File: config.mk
export PLATFORM = ihp-sg13g2
export DESIGN_NAME = udp_rx_arbiter
export DESIGN_NICKNAME = d
export VERILOG_FILES = /design/src/rtl/udp_rx_arbiter.sv
export SDC_FILE = /design/constraint.sdc
export NUM_CORES = 1
export LEC_CHECK = 0
export ABC_AREA = 1
export BUFFER_PORTS_ARGS = -buffer_cell sg13g2_buf_2
export CAP_MARGIN = 20
export CORE_ASPECT_RATIO = 1.4
export CORE_MARGIN = 22
export CORE_UTILIZATION = 24
export CTS_CLUSTER_DIAMETER = 30
export DETAILED_ROUTE_END_ITERATION = 8
export SYNTH_ARGS = -nofsm -noshare
export SYNTH_HDL_FRONTEND = slang
export SYNTH_SLANG_ARGS = --single-unit
File: constraint.sdc
create_clock -name main_clk -period 2.95 [get_ports main_clk]
set_clock_uncertainty 0.15 [all_clocks]
set_input_delay 0.59 -clock main_clk [delete_from_list [all_inputs] [get_ports main_clk]]
set_output_delay 0.59 -clock main_clk [all_outputs]
set_load 0.005 [all_outputs]
File: src/rtl/udp_rx_arbiter.sv
// udp_rx_arbiter: frame-atomic round-robin arbiter sharing one udp_main parser between RX byte ports.
// Define UDP_ARB_TIMEOUT_EN to abort frames that stall for TIMEOUT_CYCLES mid-stream.
module udp_rx_arbiter #(
   parameter int NUM_PORTS = 4,
   parameter int TIMEOUT_CYCLES = 2048,
   localparam int PW = $clog2(NUM_PORTS)
) (
   input  logic                   main_clk,
   input  logic                   main_rst_n,
   input  logic [NUM_PORTS-1:0]   req_valid,
   input  logic [NUM_PORTS*8-1:0] req_byte,
   input  logic [NUM_PORTS-1:0]   req_last,
   output logic [NUM_PORTS-1:0]   req_ready,
   output logic [7:0]             eth_byte,
   output logic                   input_ready,
   output logic                   parser_rst,
   input  logic                   valid_ip,
   input  logic                   valid_udp,
   output logic [PW-1:0]          grant_id,
   output logic                   busy,
   output logic                   frame_done,
   output logic [PW-1:0]          frame_port,
   output logic                   frame_ip,
   output logic                   frame_udp,
   output logic                   frame_abort
);
   typedef enum logic [2:0] {IDLE, PRST, STREAM, DRAIN, DONE} state_t;
   state_t state, nxt;
   logic [PW-1:0] rr_ptr, pick, port_q;
   logic hit, beat, drn, ip_q, udp_q, tmo, ab, ab_q;
   assign req_ready = (state == STREAM) ? NUM_PORTS'(1) << grant_id : '0;
   assign beat = (state == STREAM) & req_valid[grant_id];
   assign busy = state != IDLE;
   // status is live during DONE so the parser flags are sampled in that cycle, then held
   assign frame_done = state == DONE;
   assign frame_port = frame_done ? grant_id : port_q;
   assign frame_ip = frame_done ? valid_ip & ~ab : ip_q;
   assign frame_udp = frame_done ? valid_udp & ~ab : udp_q;
   assign frame_abort = frame_done ? ab : ab_q;
   always_comb begin
      hit = 1'b0;
      pick = '0;
      for (int i = 0; i < NUM_PORTS; i++)
         if (!hit && req_valid[(int'(rr_ptr) + i) % NUM_PORTS]) begin
            hit = 1'b1;
            pick = PW'((int'(rr_ptr) + i) % NUM_PORTS);
         end
   end
   always_comb begin
      nxt = state;
      case (state)
         IDLE:    nxt = hit ? PRST : IDLE;
         PRST:    nxt = STREAM;
         STREAM:  nxt = (beat && req_last[grant_id]) ? DRAIN : (tmo ? DONE : STREAM);
         DRAIN:   nxt = drn ? DONE : DRAIN;
         default: nxt = IDLE;
      endcase
   end
   always_ff @(posedge main_clk or negedge main_rst_n) begin
      if (!main_rst_n) begin
         state <= IDLE;
         grant_id <= '0;
         rr_ptr <= '0;
         parser_rst <= 1'b1;
         eth_byte <= '0;
         input_ready <= 1'b0;
         drn <= 1'b0;
         port_q <= '0;
         ip_q <= 1'b0;
         udp_q <= 1'b0;
      end else begin
         state <= nxt;
         parser_rst <= nxt == PRST;
         input_ready <= beat;
         drn <= state == DRAIN && !drn;
         if (beat) eth_byte <= req_byte[8*grant_id +: 8];
         if (state == IDLE && hit) grant_id <= pick;
         if (state == DONE) begin
            rr_ptr <= (int'(grant_id) == NUM_PORTS - 1) ? '0 : grant_id + 1'b1;
            port_q <= grant_id;
            ip_q <= frame_ip;
            udp_q <= frame_udp;
         end
      end
   end
`ifdef UDP_ARB_TIMEOUT_EN
   logic [15:0] timer;
   assign tmo = state == STREAM && !beat && timer == 16'(TIMEOUT_CYCLES - 1);
   always_ff @(posedge main_clk or negedge main_rst_n) begin
      if (!main_rst_n) begin
         timer <= '0;
         ab <= 1'b0;
         ab_q <= 1'b0;
      end else begin
         timer <= (state != STREAM || beat) ? '0 : timer + 1'b1;
         ab <= tmo;
         if (state == DONE) ab_q <= ab;
      end
   end
`else
   assign tmo = 1'b0;
   assign ab = 1'b0;
   assign ab_q = 1'b0;
`endif
endmodule

### Yosys cells after proc, flatten, opt, wreduce, memory -nomap -nowiden

Index checks and enable logic that the tools add are counted.

| cells by class | value |
|---|---|
| bitwise logic cells | 4 |
| divide/modulo/power cells | 0 |
| eq/ne operators | 6 |
| muxes and demuxes | 32 |
| shifts and indexed selects | 2 |
| $mul | 0 |
| order comparisons | 5 |
| add/sub/neg operators | 4 |
| reductions and logical operators | 15 |

Operators with widths:

| operator | count |
|---|---|
| indexed part select 32 x 6 -> 8 bit | 1 |
| two-way mux 1 bit | 17 |
| binary-select mux 1 bit (select 2 bit) | 6 |
| < comparator 3 x 4 -> 1 bit (second input constant) | 3 |
| two-way mux 2 bit | 6 |
| case mux 3 bit (4 select lines) | 1 |
| == test 3 x 1 -> 1 bit (second input constant) | 2 |
| == test 3 x 2 -> 1 bit (second input constant) | 2 |
| logical AND 1 bit | 6 |
| < comparator 2 x 3 -> 1 bit (second input constant) | 2 |
| OR reduction 2 bit | 3 |
| adder 2 x 1 -> 2 bit (second input constant) | 2 |
| adder 2 bit (second input constant) | 2 |
| zero test 1 bit | 4 |
| two-way mux 4 bit | 1 |
| << shifter 1 x 2 -> 4 bit (first input constant) | 1 |
| AND 1 bit (first input constant) | 3 |
| == test 3 bit (second input constant) | 1 |
| zero test 3 bit | 1 |
| two-way mux 3 bit | 1 |
| nonzero test 3 bit | 1 |
| == test 2 x 1 -> 1 bit (second input constant) | 1 |
| AND 1 bit | 1 |

| word-level totals | value |
|---|---|
| bits in latches | 0 |
| input bits | 44 |
| word-level logic and storage cells | 78 |
| bits in registers | 22 |
| output and inout bits | 23 |
| memories | 0 |
| bits in read-only memories | 0 |
| RAM bits | 0 |

### Longest topological paths before layout

Gate-level depths: netlist (run 1).

| logic depth | value |
|---|---|
| depth in word-level cells | 17 |
| gate-level depth with buffers | 10 |

### Worst setup path after synthesis (run 1)

No wires, ideal clock.

| path | value |
|---|---|
| path type | input to output |
| from | in valid_ip |
| to | out frame_ip |
| data arrival time | 693 ps |
| stages on the path | 1 |
| setup slack | 1517 ps |
| cell sequence | mux2_1 |

| between the ends | value |
|---|---|
| longest elaborated chain between the ends | 1 |

RTL lines:

| item | line | source |
|---|---|---|
| start: declaration | 17 | `input logic valid_ip,` |
| two-way mux 1 bit | 37 | `assign frame_ip = frame_done ? valid_ip & ~ab : ip_q;` |
| end: declaration | 23 | `output logic frame_ip,` |

No other way between the ends.

### Final worst setup path (run 1)

| path | value |
|---|---|
| from | reg state[1] |
| to | out frame_port[0] |

| between the ends | value |
|---|---|
| longest elaborated chain between the ends | 2 |

RTL lines:

| item | line | source |
|---|---|---|
| start: declaration | 28 | `state_t state, nxt;` |
| start signal: assignment | 72 | `state <= nxt;` |
| == test 3 bit | 35 | `assign frame_done = state == DONE;` |
| two-way mux 2 bit | -- |  |
| end: declaration | 22 | `output logic [PW-1:0] frame_port,` |

No other way between the ends.

==> results of run 1 <==
## layout make-up
class	count	area, um2	area share, %
Sequential cell	22	1080	34.2
Clock buffer	5	72.6	2.31
Tie cell	1	7.26	0.231
Inverter	21	123	3.92
Timing Repair Buffer	75	662	21.0
Multi-Input combinational cell	131	1190	37.9
Clock inverter	2	10.9	0.346
## layer usage
| layer | share of wire, % | up-vias | GRT usage [%] |
|---|---|---|---|
| Metal5 | 0 | - | 0 |
| Metal4 | 1.2 | 0 | 0 |
| Metal1 | - | 768 | - |
| Metal2 | 61 | 643 | 11.6 |
| Metal3 | 37 | 20 | 5.32 |
## sequential cells by signal, summed over array words and instances, names as in the netlist
| name | count |
|---|---|
| grant_id | 2 |
| eth_byte | 8 |
| rr_ptr | 2 |
| input_ready | 1 |
| ip_q | 1 |
| port_q | 2 |
| state | 3 |
| udp_q | 1 |
| parser_rst | 1 |
| drn | 1 |
## kinds of logic after synthesis
family / after synthesis
compound gates: 36
xor+xnor: 2
buf+inv: 27
mux: 4
other cells: 1
flops: 22
simple gates: 89
## stage by stage
step / hold WS (ns) / total power, mW / cells
after floorplan: 0.0939 / 1.02 / 181
after detailed placement: 0.133 / 1.23 / 250
final: 0.141 / 1.34 / 257
after global placement: 0.129 / 1.22 / 250
after CTS: 0.147 / 1.36 / 257
after global routing: 0.161 / 1.43 / 257
## where the power goes
| part | switching (mW) | total, mW | internal (mW) |
|---|---|---|---|
| Clock | 0.0628 | 0.128 | 0.0644 |
| Combinational | 0.311 | 0.566 | 0.255 |
| Sequential | 0.0614 | 0.648 | 0.587 |
## layout by cell type, fill, tap and decap left out, types with 3 or more instances in the layout
| master | n |
|---|---|
| buf_4 | 5 |
| nor2b_1 | 4 |
| buf_2 | 65 |
| dfrbpq_1 | 22 |
| nand2_1 | 28 |
| and2_1 | 9 |
| inv_1 | 20 |
| mux2_1 | 4 |
| buf_1 | 10 |
| a22oi_1 | 20 |
| nor2_1 | 33 |
| a21oi_1 | 11 |
| nand3_1 | 3 |
| nor2_2 | 4 |
## cell usage after synthesis, drive strengths merged
master   n
a22oi   20
nor3     2
o21ai    2
nand4    1
xor2     1
and3     1
xnor2    1
nor4     2
nand2   29
a21o     1
inv     21
mux2     4
dfrbpq  22
a21oi   13
buf      6
nand2b   1
nor2    37
nand3    3
nor2b    4
and2     9
tielo    1
## final timing paths
path	from	slack [ns]	to	cells after the start
worst max register to register	grant_id[0]	1.17	eth_byte[1]	9
max in group asynchronous	main_rst_n	1.85	eth_byte[6]	2
worst min-delay path	drn	0.14	drn	1
min in group asynchronous	main_rst_n	0.51	rr_ptr[0]	1
worst min register to register	drn	0.14	drn	1
worst max-delay path	state[1]	1.08	frame_port[0]	8
==> results.cfg, run 1 <==
[outcome]
status = completed

[floorplanning]
n_tap_cell = 0
rows = 31
ioPinCount = 67
die_h_um = 164
die_w_um = 130
core_area_um2 = 10000
initial_core_util_pct = 24.8
die_area_um2 = 21300

[global_route]
grt_pass1_wl_um = 9370
gr-usage-all-layers_pct = 4.00
grt_max_degree = 9
antenna_found_initial = 0
grt_remaining_overflow = 0
grt_pass1_vias = 1400

[cells_and_area]
area_growth_pct = 27.0
layout.nets = 301
drive_gt1_share_pct = 31.1
num-fill-cells = 700
postLayoutCellArea_um2 = 3150
antenna_cells = 0
fin_util_pct = 31.4

[clock_network]
cts_tree = done
clk_latency_ns = 0.19
cts.repair.resized = 0
cts_htree_levels = 2
postCtsSetupRepairBufs = 0
hold_buffers = 0
cts_num_sinks = 22
clkTransAtPathRegs_ns = 0.04
root_buffer = buf_4
clock_path_buffers = 2
numCtsBuffers = 5

[synthesis]
synth_comb_area_leader = simple AND/OR/NAND/NOR gates
synth_compound_area_share_pct = 15.2
ys_seq_area_share_pct = 43.5
synth_xor_area_share_pct = 1.17
synth.largest_area_cell = dfrbpq_1
synthMuxAreaShare_pct = 2.93
ys_types = 27
syn_inst = 181
yosys.area_share.simple_pct = 28.9
synth.top_cell.area_share_pct = 43.5
syn_area_um2 = 2480
synth.avg_cell_area_um2 = 13.7
ys_seq_elements = 22
ys_top_cells_by_area = dfrbpq_1 43%, nor2_1 9.7%, a22oi_1 8.8%
syn_nets = 225
yosysWarnings = 1

[critical_path]
crit_chain = nor2_2, inv_1, nor2_2, buf_1, inv_1, nor2_1, a21oi_1, buf_2
critPathKind = flop to output pin
worstSetupEndpointType = output pin
cp_max_fo = 7
worstPathRequired_ns = 2.21
critPathSlowestCell = dfrbpq_1
slowest_delay_ns = 0.21
crit_buf_inv = 4
start_kind = flop
path_delay_family = buffers and inverters
arrival_ns = 1.13

[drt]
route.layer.metal2.wl_um = 3930
via_per_inst = 5.57
postRouteAntennaNets = 0
drt_iter0_drc = 38
finalWirelength_um = 6400
drc = 0
route.metal3.wl_um = 2400
firstDrtPassIters = 4
wl_metal4_um = 77
wl_per_cell_um = 24.9
vias = 1431

[sta]
relSlewSlack_pct = 90.8
fanout_violations = 0
worst_pin_slew_ns = 0.230
min_period_over_period_pct = 63.3
setup_viol = 0
finalHoldViolCount = 0
fmax_mhz = 535
fin_crit_ns = 1.87
final.setup.worst_slack_ns = 1.08
finalSetupTns_ns = 0
rsz0062_at_grt = no
final_max_slew_viol_count = 0

[place]
dpl.hpwl_um = 5490
place_area_um2 = 3060
portBuffers = 65
pre_cts_ws_ns = 1.16
place_congestion = 0.552

[power]
powerDensity_nw_per_um2 = 426
leakage_nw = 438
peakVddDrop_uv = 1700

[hold_path]
holdCritPathClass = flop to flop

[flow_run]
max_cap_viol_count = 0
Power figures use the tool's default switching activity.
==> run 2, diff against run 1 <==
==> constraint.sdc (replaced) <==
create_clock -name main_clk -period 1.6 [get_ports main_clk]
set_clock_uncertainty 0.15 [all_clocks]
set_input_delay 0.32 -clock main_clk [delete_from_list [all_inputs] [get_ports main_clk]]
set_output_delay 0.32 -clock main_clk [all_outputs]
set_load 0.005 [all_outputs]
==> results.cfg, run 2 (synthesis gave the netlist of run 1 again) <==
[outcome]
status = completed

[floorplanning]
ioPinCount = 67
rows = 31
core_area_um2 = 10000
die_area_um2 = 21300
die_h_um = 164
initial_core_util_pct = 24.8
n_tap_cell = 0
die_w_um = 130

[sta]
finalHoldViolCount = 0
final_max_slew_viol_count = 0
relSlewSlack_pct = 91.0
setup_viol = 0
fanout_violations = 0
rsz0062_at_grt = no
finalSetupTns_ns = 0
min_period_over_period_pct = 91.3
fin_crit_ns = 1.46
worst_pin_slew_ns = 0.226
fmax_mhz = 685
final.setup.worst_slack_ns = 0.139

[hold_path]
hp-start = drn
holdCritPathClass = flop to flop

[clock_network]
cts_tree = done
clk_latency_ns = 0.20
clkTransAtPathRegs_ns = 0.04
numCtsBuffers = 5
root_buffer = buf_4
cts_htree_levels = 2
cts_num_sinks = 22
cts.repair.resized = 0
clock_path_buffers = 2

[critical_path]
worstPathRequired_ns = 1.13
cp_max_fo = 6
crit_chain = inv_1, nor2_1, buf_1, nor2b_1, buf_2
endpoint = req_ready[2]
path_delay_family = buffers and inverters
cp-startpoint = grant_id[1]
crit_buf_inv = 3
arrival_ns = 0.99
rrSetupSlack_ns = 0.28
critPathSlowestCell = dfrbpq_1
r2r_end = eth_byte[2]
cp.depth = 5
critPathKind = flop to output pin
worstSetupEndpointType = output pin
r2r-start = grant_id[1]
slowest_delay_ns = 0.25
rr_worst_depth = 7
start_kind = flop

[global_route]
grt_max_degree = 9
grt_pass1_vias = 1434
gr-usage-all-layers_pct = 4.31
grt_pass1_wl_um = 9950
grt_remaining_overflow = 0
antenna_found_initial = 0

[drt]
postRouteAntennaNets = 0
drc = 0
drt_iter0_drc = 51
wl_per_cell_um = 25.3
via_per_inst = 5.50
vias = 1451
firstDrtPassIters = 4
finalWirelength_um = 6690

[cells_and_area]
postLayoutCellArea_um2 = 3200
largest_reg_flops = 8
mostFrequentLayoutCell = buf_2
drive_gt1_share_pct = 30.3
antenna_cells = 0
area_growth_pct = 29.1
fin_util_pct = 32.0
top_register = eth_byte
mostFrequentLayoutCells = 65 x buf_2, 33 x nor2_1, 28 x nand2_1
finalNonFillerCells = 264
reg_top3 = eth_byte x8, state x3
layout.nets = 308

[place]
portBuffers = 65
pre_cts_ws_ns = 0.246
dpl.hpwl_um = 5630
place_area_um2 = 3090
place_congestion = 0.560
placed_cells = 254

[flow_run]
max_cap_viol_count = 0

[power]
powerDensity_nw_per_um2 = 781
peakVddDrop_uv = 6150
leakage_nw = 436
run 2: cell count changes in the layout (fill, tap and decap cells not counted):
cell   before  now
buf_1      10   17
run 2: where the power goes:
group          internal, mW  switching [mW]  total [mW]
clock network         0.119           0.126       0.245
registers              1.08           0.111        1.19
logic                 0.482           0.579        1.06
total                  1.68           0.816        2.50
run 2: final cells by class:
class | count | area (um2)
clock inverters | 2 | 10.9
multi-input cells | 131 | 1190
fillers | 705 | 6810
tie cells | 1 | 7.26
repair buffers | 82 | 713
flip-flops and latches | 22 | 1080
inverters | 21 | 123
clock buffers | 5 | 72.6
run 2: timing repair:
| item | CTS | global route |
|---|---|---|
| endpoints found under the hold margin | 0 | 0 |
| setup endpoints to repair | 0 | 1 |
| setup buffers | 0 | 3 |
| hold buffers | 0 | 0 |
run 2: stage by stage:
stage | hold WS, ns | power (mW)
after floorplan | 0.0939 | 1.88
after global placement | 0.115 | 2.25
after detailed placement | 0.124 | 2.28
after CTS | 0.137 | 2.53
after global routing | 0.160 | 2.70
final | 0.135 | 2.50
run 2: worst min path at each step:
stage                to  slack [ns]  cells past startpoint
detailed placement  drn        0.12                      1
CTS                 drn        0.14                      1
global route        drn        0.16                      1
global placement    drn        0.12                      1
floorplan           drn        0.09                      1
finish              drn        0.13                      1
run 2: layer usage:
layer   vias to the layer above  wire length [um]  track usage, %
Metal3                       40              2440            5.66
Metal5                        -                 0               0
Metal2                      633              4010            12.6
Metal1                      778                 -               -
Metal4                        0               241               0
==> run 3, diff against run 2 <==
--- a/config.mk
+++ b/config.mk
@@ -13,6 +13,7 @@
 export CORE_UTILIZATION = 24
 export CTS_CLUSTER_DIAMETER = 30
 export DETAILED_ROUTE_END_ITERATION = 8
+export RECOVER_POWER = 50
 export SYNTH_ARGS = -nofsm -noshare
 export SYNTH_HDL_FRONTEND = slang
 export SYNTH_SLANG_ARGS = --single-unit
==> results.cfg, run 3 (synthesis gave the netlist of run 1 again) <==
[place]
place_area_um2 = 3090
portBuffers = 65
pre_cts_ws_ns = 0.246
dpl.hpwl_um = 5630
place_congestion = 0.560
placed_cells = 254

[sta]
hold_slack_ns = 0.136
worst_pin_slew_ns = 0.227
final_max_slew_viol_count = 0
final.setup.worst_slack_ns = 0.139
min_period_over_period_pct = 91.3
setup_viol = 0
fmax_mhz = 684
fin_crit_ns = 1.46
fanout_violations = 0
relSlewSlack_pct = 91.0
finalHoldViolCount = 0
finalSetupTns_ns = 0
rsz0062_at_grt = no

[power]
p_int_mw = 1.67
clkPwrFrac_pct = 9.9
total_power_mw = 2.48
leakage_nw = 436
p_comb_share_pct = 42.1
peakVddDrop_uv = 6150
powerDensity_nw_per_um2 = 780
seq_power_share_pct = 48.0
p_switching_mw = 0.814
switching_share_pct = 32.8

[cells_and_area]
antenna_cells = 0
seq_area_um2 = 1080
area_growth_pct = 28.3
postLayoutCellArea_um2 = 3180
mostFrequentLayoutCells = 57 x buf_2, 34 x nor2_1, 28 x nand2_1
fin_util_pct = 31.8
mostFrequentLayoutCell = buf_2
top_register = eth_byte
finalNonFillerCells = 264
num-fill-cells = 708
layout.nets = 308
reg_top3 = eth_byte x8, state x3
largest_reg_flops = 8
drive_gt1_share_pct = 26.9
multi_input_area_um2 = 1190

[drt]
wl_per_cell_um = 25.3
finalWirelength_um = 6680
via_per_inst = 5.44
firstDrtPassIters = 4
postRouteAntennaNets = 0
drc = 0
vias = 1437
drt_iter0_drc = 52

[floorplanning]
core_area_um2 = 10000
initial_core_util_pct = 24.8
die_h_um = 164
die_area_um2 = 21300
n_tap_cell = 0
rows = 31
ioPinCount = 67
die_w_um = 130

[clock_network]
clkTransAtPathRegs_ns = 0.04
cts_tree = done
clk_latency_ns = 0.19
numCtsBuffers = 5
cts_num_sinks = 22
root_buffer = buf_4
clock_path_buffers = 2
cts_htree_levels = 2

[global_route]
grt_remaining_overflow = 0
grt_max_degree = 9
gr-usage-all-layers_pct = 4.31
grt_pass1_wl_um = 9950
grt_pass1_vias = 1434
antenna_found_initial = 0

[critical_path]
arrival_ns = 0.99
worstPathRequired_ns = 1.13
cp_max_fo = 4
start_kind = flop
worstSetupEndpointType = output pin
critPathKind = flop to output pin

[flow_run]
max_cap_viol_count = 0

[hold_path]
holdCritPathClass = flop to flop

[outcome]
status = completed
## run 3: changes by cell type in the layout (fill, tap and decap cells not counted)
cell,before,now
nor2_1,33,34
nor2_2,4,3
buf_2,65,57
buf_1,17,25
## run 3: what timing repair did
| action | CTS | global route |
|---|---|---|
| endpoints found under the setup margin | 0 | 1 |
| resized for setup | 0 | 0 |
| setup buffers | 0 | 3 |
| hold buffers | 0 | 0 |
## run 3: path summary, 6_finish.rpt
kind | startpoint | to | slack (ns) | depth (start not counted)
min reg2reg | drn | drn | 0.14 | 1
max | state[1] | frame_ip | 0.14 | 6
max reg2reg | grant_id[1] | eth_byte[4] | 0.28 | 7
max in group asynchronous | main_rst_n | eth_byte[5] | 0.73 | 2
min in group asynchronous | main_rst_n | ip_q | 0.28 | 1
min | drn | drn | 0.14 | 1
## run 3: final cells by class
class	count	share of cell area [%]
clock buffer	5	2.28
timing repair buffer	82	22.0
clock inverter	2	0.342
inverter	21	3.88
sequential	22	33.9
multi-input combinational	131	37.4
tie	1	0.228
## run 3: metal layers
metal / wire length [um] / up-vias / GRT usage (%)
Metal1: - / 779 / -
Metal3: 2420 / 34 / 5.66
Metal2: 4080 / 624 / 12.6
Metal4: 184 / 0 / 0
Metal5: 0 / - / 0
## run 3: power by group through the flow
stage	sequential, mW	combinational (mW)	clock, mW
after floorplan	1.18	0.700	0
after global placement	1.20	1.05	0
after detailed placement	1.20	1.07	0
after CTS	1.19	1.08	0.255
after global routing	1.21	1.19	0.273
final	1.19	1.04	0.245
## run 3: worst max-delay path: stages (launching register included)
cell,delay [ns]
dfrbpq_1,0.21
nor2_2,0.08
inv_1,0.06
nor2_2,0.09
buf_1,0.13
mux2_1,0.17
buf_2,0.08
